==> config.mk <==
export PLATFORM = ihp-sg13g2
export DESIGN_NAME = list_sum_arbiter_flat
export DESIGN_NICKNAME = d
export VERILOG_FILES = /design/src/rtl/list_sum_pkg.sv /design/src/rtl/list_sum_arbiter_if.sv /design/src/rtl/list_sum_arbiter_rr_picker.sv /design/src/rtl/list_sum_arbiter.sv /design/src/flat_wrapper.sv
export SDC_FILE = /design/constraint.sdc
export NUM_CORES = 1
export LEC_CHECK = 0
export BUFFER_PORTS_ARGS = -buffer_cell sg13g2_buf_2
export CORE_MARGIN = 20
export CORE_UTILIZATION = 25
export CTS_BUF_LIST = sg13g2_buf_16
export DETAILED_ROUTE_END_ITERATION = 6
export SLEW_MARGIN = 20
export SYNTH_ARGS = -nofsm -noshare
export SYNTH_HDL_FRONTEND = slang
export SYNTH_SLANG_ARGS = --single-unit
==> constraint.sdc <==
create_clock -name clk -period 0.95 [get_ports clk]
set_input_delay 0.19 -clock clk [delete_from_list [all_inputs] [get_ports clk]]
set_output_delay 0.19 -clock clk [all_outputs]
set_load 0.02 [all_outputs]
==> src/rtl/list_sum_pkg.sv <==
// Shared types for the list-sum arbiter slice.
// States and default widths used by the arbiter, its picker and interface.
package list_sum_pkg;

  localparam int ADDR_W_DEF = 8;
  localparam int DATA_W_DEF = 16;

  typedef enum logic [2:0] {
    IDLE,
    ARB,
    LAUNCH,
    WAIT,
    RELEASE
  } state_t;

endpackage

==> src/rtl/list_sum_arbiter_if.sv <==
// Client and datapath signals of the list-sum arbiter.
// master: the arbiter; slave: clients plus datapath/controller.
interface list_sum_arbiter_if
  import list_sum_pkg::*;
#(
  parameter int NREQ   = 4,
  parameter int ADDR_W = ADDR_W_DEF,
  parameter int DATA_W = DATA_W_DEF
);

  localparam int IDX_W = $clog2(NREQ);

  logic [NREQ-1:0]        req;
  logic [NREQ*ADDR_W-1:0] head_ptr;
  logic [NREQ-1:0]        ack;
  logic [NREQ-1:0]        err;
  logic [DATA_W-1:0]      result;
  logic                   busy;
  logic [IDX_W-1:0]       grant_id;
  logic                   dp_start;
  logic [ADDR_W-1:0]      dp_head;
  logic                   dp_done;
  logic [DATA_W-1:0]      dp_sum;
  logic                   dp_step;
  logic                   dp_abort;

  modport master (
    input  req, head_ptr, dp_done, dp_sum, dp_step,
    output ack, err, result, busy, grant_id,
    output dp_start, dp_head, dp_abort
  );

  modport slave (
    output req, head_ptr, dp_done, dp_sum, dp_step,
    input  ack, err, result, busy, grant_id,
    input  dp_start, dp_head, dp_abort
  );

endinterface

==> src/rtl/list_sum_arbiter_rr_picker.sv <==
// Round-robin priority encoder: first set req bit at or after rr_ptr,
// wrapping modulo NREQ.
module rr_picker #(
  parameter int NREQ  = 4,
  parameter int IDX_W = $clog2(NREQ)
) (
  input  logic [NREQ-1:0]  req,
  input  logic [IDX_W-1:0] rr_ptr,
  output logic             valid,
  output logic [IDX_W-1:0] index
);

  function automatic logic [IDX_W-1:0] wrap(input int v);
    return IDX_W'(v % NREQ);
  endfunction

  // Scan from the far end so the nearest offset overwrites last.
  always_comb begin
    valid = 1'b0;
    index = '0;
    for (int k = NREQ - 1; k >= 0; k--) begin
      if (req[wrap(int'(rr_ptr) + k)]) begin
        valid = 1'b1;
        index = wrap(int'(rr_ptr) + k);
      end
    end
  end

endmodule

==> src/rtl/list_sum_arbiter.sv <==
// Round-robin sharing of the list-sum datapath among NREQ requesters.
// Optional walk watchdog enabled by defining LIST_SUM_TIMEOUT_EN.
module list_sum_arbiter
  import list_sum_pkg::*;
#(
  parameter int NREQ      = 4,
  parameter int ADDR_W    = ADDR_W_DEF,
  parameter int DATA_W    = DATA_W_DEF,
  parameter int MAX_NODES = 255
) (
  input logic clk,
  input logic rst,
  list_sum_arbiter_if.master bus
);

  localparam int IDX_W = $clog2(NREQ);

  state_t state, state_n;

  logic [IDX_W-1:0]  rr_ptr;
  logic [IDX_W-1:0]  rr_n;
  logic [IDX_W-1:0]  pick_idx;
  logic              pick_vld;
  logic [IDX_W-1:0]  gid_q;
  logic [ADDR_W-1:0] head_q;
  logic [DATA_W-1:0] result_q;
  logic [NREQ-1:0]   ack_q;
  logic [NREQ-1:0]   grant_oh;
  logic              fin_ok;
  logic              fin_abort;
  logic              hit;

  rr_picker #(
    .NREQ (NREQ),
    .IDX_W(IDX_W)
  ) u_pick (
    .req   (bus.req),
    .rr_ptr(rr_ptr),
    .valid (pick_vld),
    .index (pick_idx)
  );

  assign grant_oh = NREQ'(1) << gid_q;
  assign rr_n     = (gid_q == IDX_W'(NREQ - 1)) ? '0 : gid_q + 1'b1;

  always_comb begin
    state_n   = state;
    fin_ok    = 1'b0;
    fin_abort = 1'b0;
    unique case (state)
      IDLE:    if (|bus.req) state_n = ARB;
      ARB:     state_n = pick_vld ? LAUNCH : IDLE;
      LAUNCH:  state_n = WAIT;
      WAIT: begin
        if (bus.dp_done) begin
          fin_ok  = 1'b1;
          state_n = RELEASE;
        end else if (hit) begin
          fin_abort = 1'b1;
          state_n   = RELEASE;
        end
      end
      // Let the controller drop done before re-arbitrating.
      RELEASE: if (!bus.dp_done) state_n = IDLE;
      default: state_n = IDLE;
    endcase
  end

  always_ff @(posedge clk or posedge rst) begin
    if (rst) begin
      state    <= IDLE;
      rr_ptr   <= '0;
      gid_q    <= '0;
      head_q   <= '0;
      result_q <= '0;
      ack_q    <= '0;
    end else begin
      state <= state_n;
      ack_q <= '0;
      if (state == ARB && pick_vld) begin
        gid_q  <= pick_idx;
        head_q <= bus.head_ptr[int'(pick_idx)*ADDR_W +: ADDR_W];
      end
      if (fin_ok || fin_abort) begin
        ack_q    <= grant_oh;
        rr_ptr   <= rr_n;
        result_q <= fin_ok ? bus.dp_sum : '0;
      end
    end
  end

`ifdef LIST_SUM_TIMEOUT_EN
  localparam int CNT_W = $clog2(MAX_NODES + 1);

  logic [CNT_W-1:0] cnt;
  logic [NREQ-1:0]  err_q;
  logic             abort_q;

  // Fires on the step that brings the count to MAX_NODES.
  assign hit = bus.dp_step && (cnt == CNT_W'(MAX_NODES - 1));

  always_ff @(posedge clk or posedge rst) begin
    if (rst) begin
      cnt     <= '0;
      err_q   <= '0;
      abort_q <= 1'b0;
    end else begin
      err_q   <= fin_abort ? grant_oh : '0;
      abort_q <= fin_abort;
      if (state == LAUNCH) cnt <= '0;
      else if (state == WAIT && bus.dp_step) cnt <= cnt + 1'b1;
    end
  end

  assign bus.err      = err_q;
  assign bus.dp_abort = abort_q;
`else
  logic unused_step;

  assign hit          = 1'b0;
  assign unused_step  = bus.dp_step ^ (MAX_NODES == 0);
  assign bus.err      = '0;
  assign bus.dp_abort = 1'b0;
`endif

  assign bus.ack      = ack_q;
  assign bus.result   = result_q;
  assign bus.grant_id = gid_q;
  assign bus.dp_head  = head_q;
  assign bus.busy     = (state != IDLE);
  assign bus.dp_start = (state == LAUNCH) || (state == WAIT);

endmodule

==> src/flat_wrapper.sv <==
// flat-port wrapper written by rule: the top's interface ports become plain ports
module list_sum_arbiter_flat import list_sum_pkg::*;
#(
  parameter int NREQ      = 4,
  parameter int ADDR_W    = ADDR_W_DEF,
  parameter int DATA_W    = DATA_W_DEF,
  parameter int MAX_NODES = 255
)
  (clk, rst, bus_req, bus_head_ptr, bus_dp_done, bus_dp_sum, bus_dp_step, bus_ack, bus_err, bus_result, bus_busy, bus_grant_id, bus_dp_start, bus_dp_head, bus_dp_abort);
  list_sum_arbiter_if #(.NREQ(NREQ), .ADDR_W(ADDR_W), .DATA_W(DATA_W)) bus_i ();
  input logic clk;
  input logic rst;
  input wire logic [$bits(bus_i.req)-1:0] bus_req;
  input wire logic [$bits(bus_i.head_ptr)-1:0] bus_head_ptr;
  input wire logic [$bits(bus_i.dp_done)-1:0] bus_dp_done;
  input wire logic [$bits(bus_i.dp_sum)-1:0] bus_dp_sum;
  input wire logic [$bits(bus_i.dp_step)-1:0] bus_dp_step;
  output wire logic [$bits(bus_i.ack)-1:0] bus_ack;
  output wire logic [$bits(bus_i.err)-1:0] bus_err;
  output wire logic [$bits(bus_i.result)-1:0] bus_result;
  output wire logic [$bits(bus_i.busy)-1:0] bus_busy;
  output wire logic [$bits(bus_i.grant_id)-1:0] bus_grant_id;
  output wire logic [$bits(bus_i.dp_start)-1:0] bus_dp_start;
  output wire logic [$bits(bus_i.dp_head)-1:0] bus_dp_head;
  output wire logic [$bits(bus_i.dp_abort)-1:0] bus_dp_abort;
  assign bus_i.req = bus_req;
  assign bus_i.head_ptr = bus_head_ptr;
  assign bus_i.dp_done = bus_dp_done;
  assign bus_i.dp_sum = bus_dp_sum;
  assign bus_i.dp_step = bus_dp_step;
  assign bus_ack = bus_i.ack;
  assign bus_err = bus_i.err;
  assign bus_result = bus_i.result;
  assign bus_busy = bus_i.busy;
  assign bus_grant_id = bus_i.grant_id;
  assign bus_dp_start = bus_i.dp_start;
  assign bus_dp_head = bus_i.dp_head;
  assign bus_dp_abort = bus_i.dp_abort;
  list_sum_arbiter #(.NREQ(NREQ), .ADDR_W(ADDR_W), .DATA_W(DATA_W), .MAX_NODES(MAX_NODES)) u_core (.clk(clk), .rst(rst), .bus(bus_i));
endmodule
==> impl_metrics.py, run 1 <==
metrics = {
    "route": {
        "wl_microns": 7230,
        "drtIter0Drc": 31,
        "drc": 0,
        "routed_via_density": 5.17,
        "drtAntennaViolNets": 0,
        "dr.pass1.iters": 2,
        "wl_per_cell_microns": 29.3,
        "vias": 1277,
    },
    "worst_hold_path": {
        "hp-class": "in2reg",
        "min_from": "bus_dp_done",
    },
    "clocking": {
        "clk_latency_ps": 160,
        "numCtsBuffers": 9,
        "cts_max_path_buffers": 2,
        "ctsHtreeMaxLevel": 3,
        "cts_tree": "built",
        "hold_buffers": 0,
        "clk_pin_slew_worst_paths_ps": 20,
        "cts.sinks": 35,
        "cts_root_buffer": "buf_16",
    },
    "final_layout": {
        "drive_gt1_share_pct": 44.9,
        "syn_to_final_growth_pct": 47.9,
        "utilization_pct": 38.6,
        "diodes": 0,
        "multi_input_area_sq_um": 1140,
        "post-route-cell-area_sq_um": 4470,
        "instances_no_fill": 247,
        "nFillCells": 717,
        "register_area_sq_um": 1720,
        "nets": 300,
    },
    "die": {
        "tap_cells": 0,
        "fp.dieW_microns": 150,
        "ios": 93,
        "fp-row-count": 28,
        "core_sq_um": 11600,
        "die_h_microns": 150,
        "dieArea_sq_um": 22500,
        "start_util_pct": 26.1,
    },
    "logic_synthesis": {
        "avgSynthCellArea_sq_um": 23.8,
        "seq_area_frac_synth_pct": 56.7,
        "synthDistinctLibCells": 24,
        "synth_warnings": 1,
        "syn_area_sq_um": 3020,
        "synth_seq_cells": 35,
        "syn_inst": 127,
    },
    "grt": {
        "grt_util_metal4_pct": 0,
        "grt_start_max_net_pins": 9,
        "top_usage_layer": "Metal2",
        "gr-total-overflow": 0,
        "grt_util_metal2_pct": 10.2,
        "grt_pass1_vias": 1432,
        "grt_util_all_layers_pct": 4.38,
        "antenna_found_initial": 0,
        "grt_pass1_wl_microns": 10300,
        "metal3_usage_pct": 7.62,
    },
    "placement": {
        "place_congestion": 0.576,
        "pre_cts_ws_ps": -268,
        "place_area_sq_um": 4020,
        "io_buffers": 86,
        "dp_hpwl_microns": 5920,
        "dpl.cell_count": 231,
    },
    "sta": {
        "fin_ws_ps": -166,
        "fmax_ghz": 0.896,
        "max_slew_margin_pct": 93.7,
        "setup_viol_count_final": 8,
        "whs_ps": 211,
        "period_share_pct": 118,
        "worst_slew_pin_slew_ps": 157,
        "drv_fanout": 0,
        "rsz0062_at_grt": "yes",
        "hold_viol": 0,
        "slew_viol_final": 0,
        "period_minus_slack_ps": 1120,
        "fin_skew_ps": 1.40,
        "tns_ps": -1290,
    },
    "power_and_ir_drop": {
        "p_total_mw": 7.57,
        "p_per_area_nw_per_um2": 1690,
        "ir_worst_vdd_uv": 10800,
        "leakage_nw": 482,
    },
    "run_status": {
        "outcome": "finished, violations left",
        "failed_checks": "negative setup slack",
    },
    "setup_path": {
        "r2r-start": "u_core.rr_ptr[1]",
        "critPathLaunchType": "flop",
        "r2r_slack_ps": -170,
        "crit_type": "reg2reg",
        "crit_arrival_ps": 1160,
        "startpoint": "u_core.rr_ptr[1]",
        "end_kind": "flop",
        "crit_path_max_fanout": 8,
        "critical_path_required_ps": 990,
    },
    "run": {
        "drv_cap": 0,
    },
}
## synthesized netlist by cell type
cell      count  area, sq um
nor2b_1       7         63.5
tielo         1         7.26
nor2_1        6         43.5
inv_1         6         32.7
nand2_1       6         43.5
a21oi_1       3         27.2
dfrbpq_1     35         1710
xor2_1        1         14.5
or3_1         1         12.7
nor3_1        2         18.1
mux2_1       24          435
mux4_1        8          305
or2_1         1         9.07
and2_1        2         18.1
buf_8         3         70.8
buf_2         3         27.2
buf_1         5         36.3
a221oi_1      1         14.5
nor4_1        1         10.9
o21ai_1       6         54.4
and3_1        2         25.4
a21o_1        1         12.7
a22oi_1       1         10.8
a21oi_2       1         14.5
## cell type report
type / count / area share (%)
clock buffers: 9 / 9.13
clock inverters: 5 / 0.609
inverters: 6 / 0.771
multi-input cells: 74 / 25.4
flip-flops and latches: 35 / 38.4
tie cells: 5 / 0.812
repair buffers: 113 / 24.8
## power breakdown
part	internal (mW)	total, mW	switching (mW)
Clock	1.39	1.92	0.526
Combinational	1.37	2.46	1.10
Sequential	2.94	3.19	0.253
## repair_timing
action                     CTS  global route
resized for setup            2             1
gates cloned                 0             0
setup endpoints to repair   11            20
pin swaps                    2             1
setup buffers                1             1
## cells in the final DEF (no fill, tap or decap), drive strengths merged
cell,n
a21oi,4
a21o,1
o21ai,6
and2,2
or3,1
nor2b,7
nor3,2
tielo,5
or2,1
mux4,8
dfrbpq,35
mux2,24
xor2,1
nor4,1
nand2,6
nor2,6
buf,122
inv,11
a22oi,1
and3,2
a221oi,1
## sequential cells by signal, summed over array words and instances (netlist names)
name and count:
u_core.rr_ptr 2, u_core.bus.grant_id 2, u_core.bus.ack 4, u_core.bus.dp_head 8, u_core.bus.result 16, u_core.state 3
## per-layer routing
layer | routed length [microns] | share of wire (%)
Metal5 | 0 | 0
Metal4 | 7 | 0.097
Metal3 | 3520 | 49
Metal2 | 3700 | 51
## cell families after synthesis
group | after synthesis | share of synthesized area, %
AO/OA/AOI/OAI | 13 | 4.44
XOR/XNOR | 1 | 0.480
buffers and inverters | 17 | 5.52
flip-flops | 35 | 56.7
multiplexers | 32 | 24.5
other | 1 | 0.240
AND/OR/NAND/NOR | 28 | 8.10
## critical path, stage by stage, from the launching register on
cell and delay (ps):
dfrbpq_2 190, a21o_1 110, a21oi_2 50, o21ai_1 150, buf_8 150, mux4_1 230
mux2_1 110
## worst paths after layout
check | cells past startpoint | end
max in group asynchronous | 4 | u_core.bus.grant_id[1]
max | 6 | u_core.bus.dp_head[0]
max reg2reg | 6 | u_core.bus.dp_head[0]
min | 2 | u_core.state[2]
min in group asynchronous | 2 | u_core.bus.ack[1]
min reg2reg | 1 | u_core.bus.result[9]
Note: power is estimated with default switching activity, not from simulation.
==> run 2, diff against run 1 <==
CTS_CLUSTER_SIZE = 7   (was unset)
GPL_TIMING_DRIVEN = 0   (was unset)
==> run 2 against run 1 <==
Effect of this change:
- critical path depth rose by 1
- largest cell class unchanged
- worst hold slack worse by 9.2 ps
- non-clock buffer count stayed put
- core utilization is 0.42 points higher
- cell count stayed put
- the run still ends with negative setup slack unresolved
- sequential share of layout area fell by 0.34 points
- highest routed layer unchanged
- sequential power about the same
- critical path type unchanged
- via count rose by 1.7%
- flip-flop and latch count did not move
- wire length increased by 3.0%
- register-to-register slack about the same
==> impl_metrics.py, run 2 (synthesis gave the netlist of run 1 again) <==
metrics = {
    "power_and_ir_drop": {
        "switching_share_pct": 24.6,
        "p_switching_mw": 1.88,
        "p_per_area_nw_per_um2": 1690,
        "p_total_mw": 7.63,
        "ir_worst_vdd_uv": 11500,
        "leakage_nw": 483,
        "internal_power_mw": 5.76,
        "p_clk_share_pct": 24.9,
        "combPwrFrac_pct": 33.1,
        "seqPwrFrac_pct": 42.0,
    },
    "setup_path": {
        "cpMaxStageDelayCell": "mux4_1",
        "critPathLaunchType": "flop",
        "critical_path_required_ps": 990,
        "cp_top_family": "multiplexers",
        "r2r_slack_ps": -170,
        "path_buf_inv": 2,
        "crit_path_max_fanout": 8,
        "slowest_delay_ps": 210,
        "crit_type": "reg2reg",
        "path_cells": "a21o_1 -> a21oi_2 -> o21ai_1 -> buf_8 -> buf_16 -> mux4_1 -> mux2_1",
        "end_kind": "flop",
        "crit_arrival_ps": 1160,
    },
    "die": {
        "fp-row-count": 28,
        "dieArea_sq_um": 22500,
        "die_h_microns": 150,
        "fp.dieW_microns": 150,
        "core_sq_um": 11600,
        "start_util_pct": 26.1,
        "ios": 93,
        "tap_cells": 0,
    },
    "route": {
        "dr.pass1.iters": 4,
        "wl_per_cell_microns": 30.1,
        "drtIter0Drc": 66,
        "routed_via_density": 5.26,
        "wl_microns": 7440,
        "drtAntennaViolNets": 0,
        "vias": 1299,
        "drc": 0,
    },
    "sta": {
        "worst_slew_pin_slew_ps": 265,
        "period_minus_slack_ps": 1120,
        "fin_skew_ps": 7.12,
        "max_slew_margin_pct": 89.4,
        "tns_ps": -1490,
        "fin_ws_ps": -168,
        "setup_viol_count_final": 20,
        "slew_viol_final": 0,
        "rsz0062_at_grt": "yes",
        "fmax_ghz": 0.894,
        "hold_viol": 0,
        "drv_fanout": 0,
        "whs_ps": 202,
        "period_share_pct": 118,
    },
    "final_layout": {
        "post-route-cell-area_sq_um": 4520,
        "largest_reg_flops": 16,
        "utilization_pct": 39.0,
        "diodes": 0,
        "final_common_cell": "buf_2",
        "instances_no_fill": 247,
        "syn_to_final_growth_pct": 49.5,
        "nFillCells": 698,
        "layout_common_cells": "88 x buf_2, 32 x dfrbpq_1, 24 x mux2_1, 15 x buf_1",
        "nets": 300,
        "drive_gt1_share_pct": 45.7,
    },
    "grt": {
        "top_usage_layer": "Metal2",
        "grt_pass1_wl_microns": 10600,
        "grt_util_metal4_pct": 0,
        "antenna_found_initial": 0,
        "grt_start_max_net_pins": 9,
        "gr-total-overflow": 0,
        "grt_util_all_layers_pct": 4.56,
        "grt_pass1_vias": 1433,
        "grt_util_metal2_pct": 10.7,
        "metal3_usage_pct": 7.89,
    },
    "clocking": {
        "clk_latency_ps": 160,
        "cts_max_path_buffers": 2,
        "cts_root_buffer": "buf_16",
        "ctsHtreeMaxLevel": 3,
        "cts_tree": "built",
        "clk_pin_slew_worst_paths_ps": 20,
        "numCtsBuffers": 9,
        "cts.sinks": 35,
    },
    "placement": {
        "pre_cts_ws_ps": -597,
        "dpl.cell_count": 227,
        "place_area_sq_um": 3910,
        "io_buffers": 86,
        "place_congestion": 0.574,
        "dp_hpwl_microns": 5990,
    },
    "worst_hold_path": {
        "hp-class": "in2reg",
    },
    "run_status": {
        "failed_checks": "negative setup slack",
        "outcome": "finished, violations left",
    },
    "run": {
        "drv_cap": 0,
    },
}
## run 2: cell types whose count changed in the layout (fill, tap and decap cells not counted)
cell / change
buf_1: -1
and3_2: -1
and3_1: +1
dfrbpq_2: +2
buf_2: -2
dfrbpq_1: -2
buf_8: +3
## run 2: timing repair
action	4_1_cts	5_1_grt
setup buffers	4	2
pin swaps	3	1
hold buffers	0	0
cloned	0	0
endpoints found under the setup margin	32	24
resized for setup	16	4
## run 2: routing by layer
layer   share of wire [%]  wire length [microns]
Metal2                 50                   3740
Metal3                 49                   3650
Metal4               0.62                     46
Metal5                  0                      0
## run 2: final cells by class
| class | instances | area, sq um | share of cell area (%) |
|---|---|---|---|
| plain buffers | 11 | 149 | 3.29 |
| clock buffers | 9 | 408 | 9.03 |
| clock inverters | 5 | 27.2 | 0.602 |
| inverters | 6 | 34.5 | 0.763 |
| multi-input cells | 74 | 1140 | 25.2 |
| flip-flops and latches | 35 | 1720 | 38.1 |
| tie cells | 5 | 36.3 | 0.803 |
| repair buffers | 102 | 1010 | 22.3 |
## run 2: worst paths after layout
kind | start | endpoint | cells past startpoint
worst min-delay path | bus_dp_done | u_core.state[2] | 2
min in group asynchronous | rst | u_core.bus.ack[3] | 4
worst min register to register | u_core.bus.dp_head[2] | u_core.bus.dp_head[2] | 1
worst max register to register | u_core.rr_ptr[1] | u_core.bus.dp_head[7] | 7
worst max-delay path | u_core.rr_ptr[1] | u_core.bus.dp_head[7] | 7
max in group asynchronous | rst | u_core.bus.dp_head[2] | 4
## run 2: power groups by stage
stage               sequential, mW  clock, mW  combinational [mW]
floorplan                     3.49          0                1.21
global placement              3.21          0                2.26
detailed placement            3.22          0                2.33
CTS                           3.21       1.94                2.51
global route                  3.28       1.99                2.71
finish                        3.21       1.90                2.53
==> run 3, diff against run 2 <==
==> constraint.sdc (replaced) <==
create_clock -name clk -period 0.95 [get_ports clk]
set_input_delay 0.095 -clock clk [delete_from_list [all_inputs] [get_ports clk]]
set_output_delay 0.095 -clock clk [all_outputs]
set_load 0.02 [all_outputs]
==> run 3 against run 2 <==
Effect of this change:
- the flow still finishes with violations (negative setup slack)
- register-to-register slack about the same
- core utilization increased by 1.3 points
- flip-flop and latch count stayed put
- via count is 0.69% lower
- sequential share of layout area fell by 1.1 points
- clock power is essentially flat
- critical endpoint is now u_core.bus.dp_head[3]
- largest power group unchanged
- highest routed layer unchanged
==> impl_metrics.py, run 3 (synthesis gave the netlist of run 1 again) <==
metrics = {
    "final_layout": {
        "instances_no_fill": 251,
        "drive_gt1_share_pct": 47.8,
        "syn_to_final_growth_pct": 54.4,
        "nets": 304,
        "post-route-cell-area_sq_um": 4670,
        "layout_common_cells": "89 x buf_2, 30 x dfrbpq_1, 24 x mux2_1, 18 x buf_1, 14 x buf_16",
        "final_common_cell": "buf_2",
        "diodes": 0,
        "largest_reg_flops": 16,
        "nFillCells": 700,
    },
    "worst_hold_path": {
        "min_from": "bus_dp_done",
        "hold_end": "u_core.state[2]",
        "hold_depth": 2,
        "hp-class": "in2reg",
    },
    "grt": {
        "top_usage_layer": "Metal2",
        "grt_util_metal2_pct": 10.6,
        "antenna_found_initial": 0,
        "grt_util_metal4_pct": 0,
        "grt_util_all_layers_pct": 4.53,
        "grt_start_max_net_pins": 9,
        "gr-total-overflow": 0,
        "metal3_usage_pct": 7.79,
        "grt_pass1_vias": 1439,
        "grt_pass1_wl_microns": 10600,
    },
    "power_and_ir_drop": {
        "ir_worst_vdd_uv": 16100,
        "p_per_area_nw_per_um2": 1670,
        "p_total_mw": 7.79,
        "leakage_nw": 474,
    },
    "clocking": {
        "numCtsBuffers": 9,
        "clk_pin_slew_worst_paths_ps": 20,
        "cts_tree": "built",
        "clk_latency_ps": 160,
        "cts_root_buffer": "buf_16",
        "cts_max_path_buffers": 2,
        "hold_buffers": 0,
        "ctsHtreeMaxLevel": 3,
        "cts.sinks": 35,
    },
    "setup_path": {
        "cpMaxStageDelayCell": "mux4_1",
        "path_cells": "a21o_1 -> a21oi_2 -> o21ai_1 -> buf_8 -> buf_16 -> mux4_1 -> mux2_1",
        "slowest_delay_ps": 210,
        "rr_endpoint": "u_core.bus.dp_head[3]",
        "crit_type": "reg2reg",
        "end_kind": "flop",
        "critical_path_required_ps": 990,
        "crit_path_max_fanout": 8,
        "crit_cells": 7,
        "path_buf_inv": 2,
        "r2r_slack_ps": -160,
        "r2r-start": "u_core.rr_ptr[1]",
        "critPathLaunchType": "flop",
        "r2r_cells": 7,
        "crit_arrival_ps": 1150,
        "cp_top_family": "multiplexers",
    },
    "die": {
        "fp-row-count": 28,
        "die_h_microns": 150,
        "dieArea_sq_um": 22500,
        "start_util_pct": 26.1,
        "fp.dieW_microns": 150,
        "core_sq_um": 11600,
        "ios": 93,
        "tap_cells": 0,
    },
    "run_status": {
        "outcome": "finished, violations left",
        "failed_checks": "negative setup slack",
    },
    "route": {
        "drtIter0Drc": 25,
        "drc": 0,
        "routed_via_density": 5.14,
        "wl_metal4_microns": 37,
        "drtAntennaViolNets": 0,
        "vias": 1290,
        "wl_microns": 7400,
        "dr.pass1.iters": 4,
        "wl_metal3_microns": 3570,
        "wl_metal2_microns": 3800,
        "wl_per_cell_microns": 29.5,
    },
    "sta": {
        "fin_ws_ps": -156,
        "max_slew_margin_pct": 90.2,
        "hold_viol": 0,
        "period_minus_slack_ps": 1110,
        "worst_slew_pin_slew_ps": 245,
        "setup_viol_count_final": 8,
        "rsz0062_at_grt": "yes",
        "fmax_ghz": 0.904,
        "fin_skew_ps": 3.65,
        "slew_viol_final": 0,
        "period_share_pct": 116,
        "drv_fanout": 0,
    },
    "placement": {
        "dp_hpwl_microns": 5920,
        "place_congestion": 0.569,
        "dpl.cell_count": 227,
        "io_buffers": 86,
        "place_area_sq_um": 3910,
    },
    "run": {
        "drv_cap": 0,
    },
}
## run 3: changes by cell type in the layout (fill, tap and decap cells not counted), sizes merged
cell | before | now
buf | 122 | 126
## run 3: how the worst max path moves through the flow
stage / from / end / slack [ps]
after CTS: u_core.rr_ptr[1] / u_core.bus.dp_head[0] / -190
after floorplan: u_core.rr_ptr[1] / u_core.bus.dp_head[0] / -90
after global routing: u_core.rr_ptr[1] / u_core.bus.dp_head[0] / -210
after global placement: rst / u_core.bus.result[2] / -280
final: u_core.rr_ptr[1] / u_core.bus.dp_head[3] / -160
after detailed placement: u_core.rr_ptr[1] / u_core.bus.dp_head[3] / -560
## run 3: final cells by class
cell class / instances / area (sq um) / area share, %
clock buffer: 9 / 408 / 8.74
timing repair buffer: 106 / 1090 / 23.4
clock inverter: 5 / 27.2 / 0.583
buffer: 11 / 192 / 4.12
multi-input combinational: 74 / 1160 / 24.8
tie: 5 / 36.3 / 0.777
inverter: 6 / 34.5 / 0.738
sequential: 35 / 1720 / 36.9
## run 3: repair_timing
| action | in CTS | in global routing |
|---|---|---|
| endpoints found under the setup margin | 32 | 23 |
| pin swaps | 3 | 5 |
| resized for setup | 21 | 12 |
| setup buffers | 6 | 4 |
## run 3: report_power, final
part / internal (mW) / switching [mW]
sequential: 2.95 / 0.258
combinational: 1.54 / 1.13
clock: 1.39 / 0.525
total: 5.88 / 1.91
## run 3: layer usage
metal,up-vias,part of all wire [%]
Metal3,8,48
Metal4,0,0.50
Metal1,718,-
Metal2,564,51
Metal5,-,0
## run 3: stage by stage
stage               setup slack [ps]  util [%]  setup TNS (ps)  hold slack (ps)
finish                          -156      40.3           -1230              108
CTS                             -186      39.0           -1450             99.1
floorplan                      -87.7         -            -702              184
global placement                -281      33.1          -12260              265
detailed placement              -562      33.7           -9820              269
global route                    -211      40.3           -1910              109
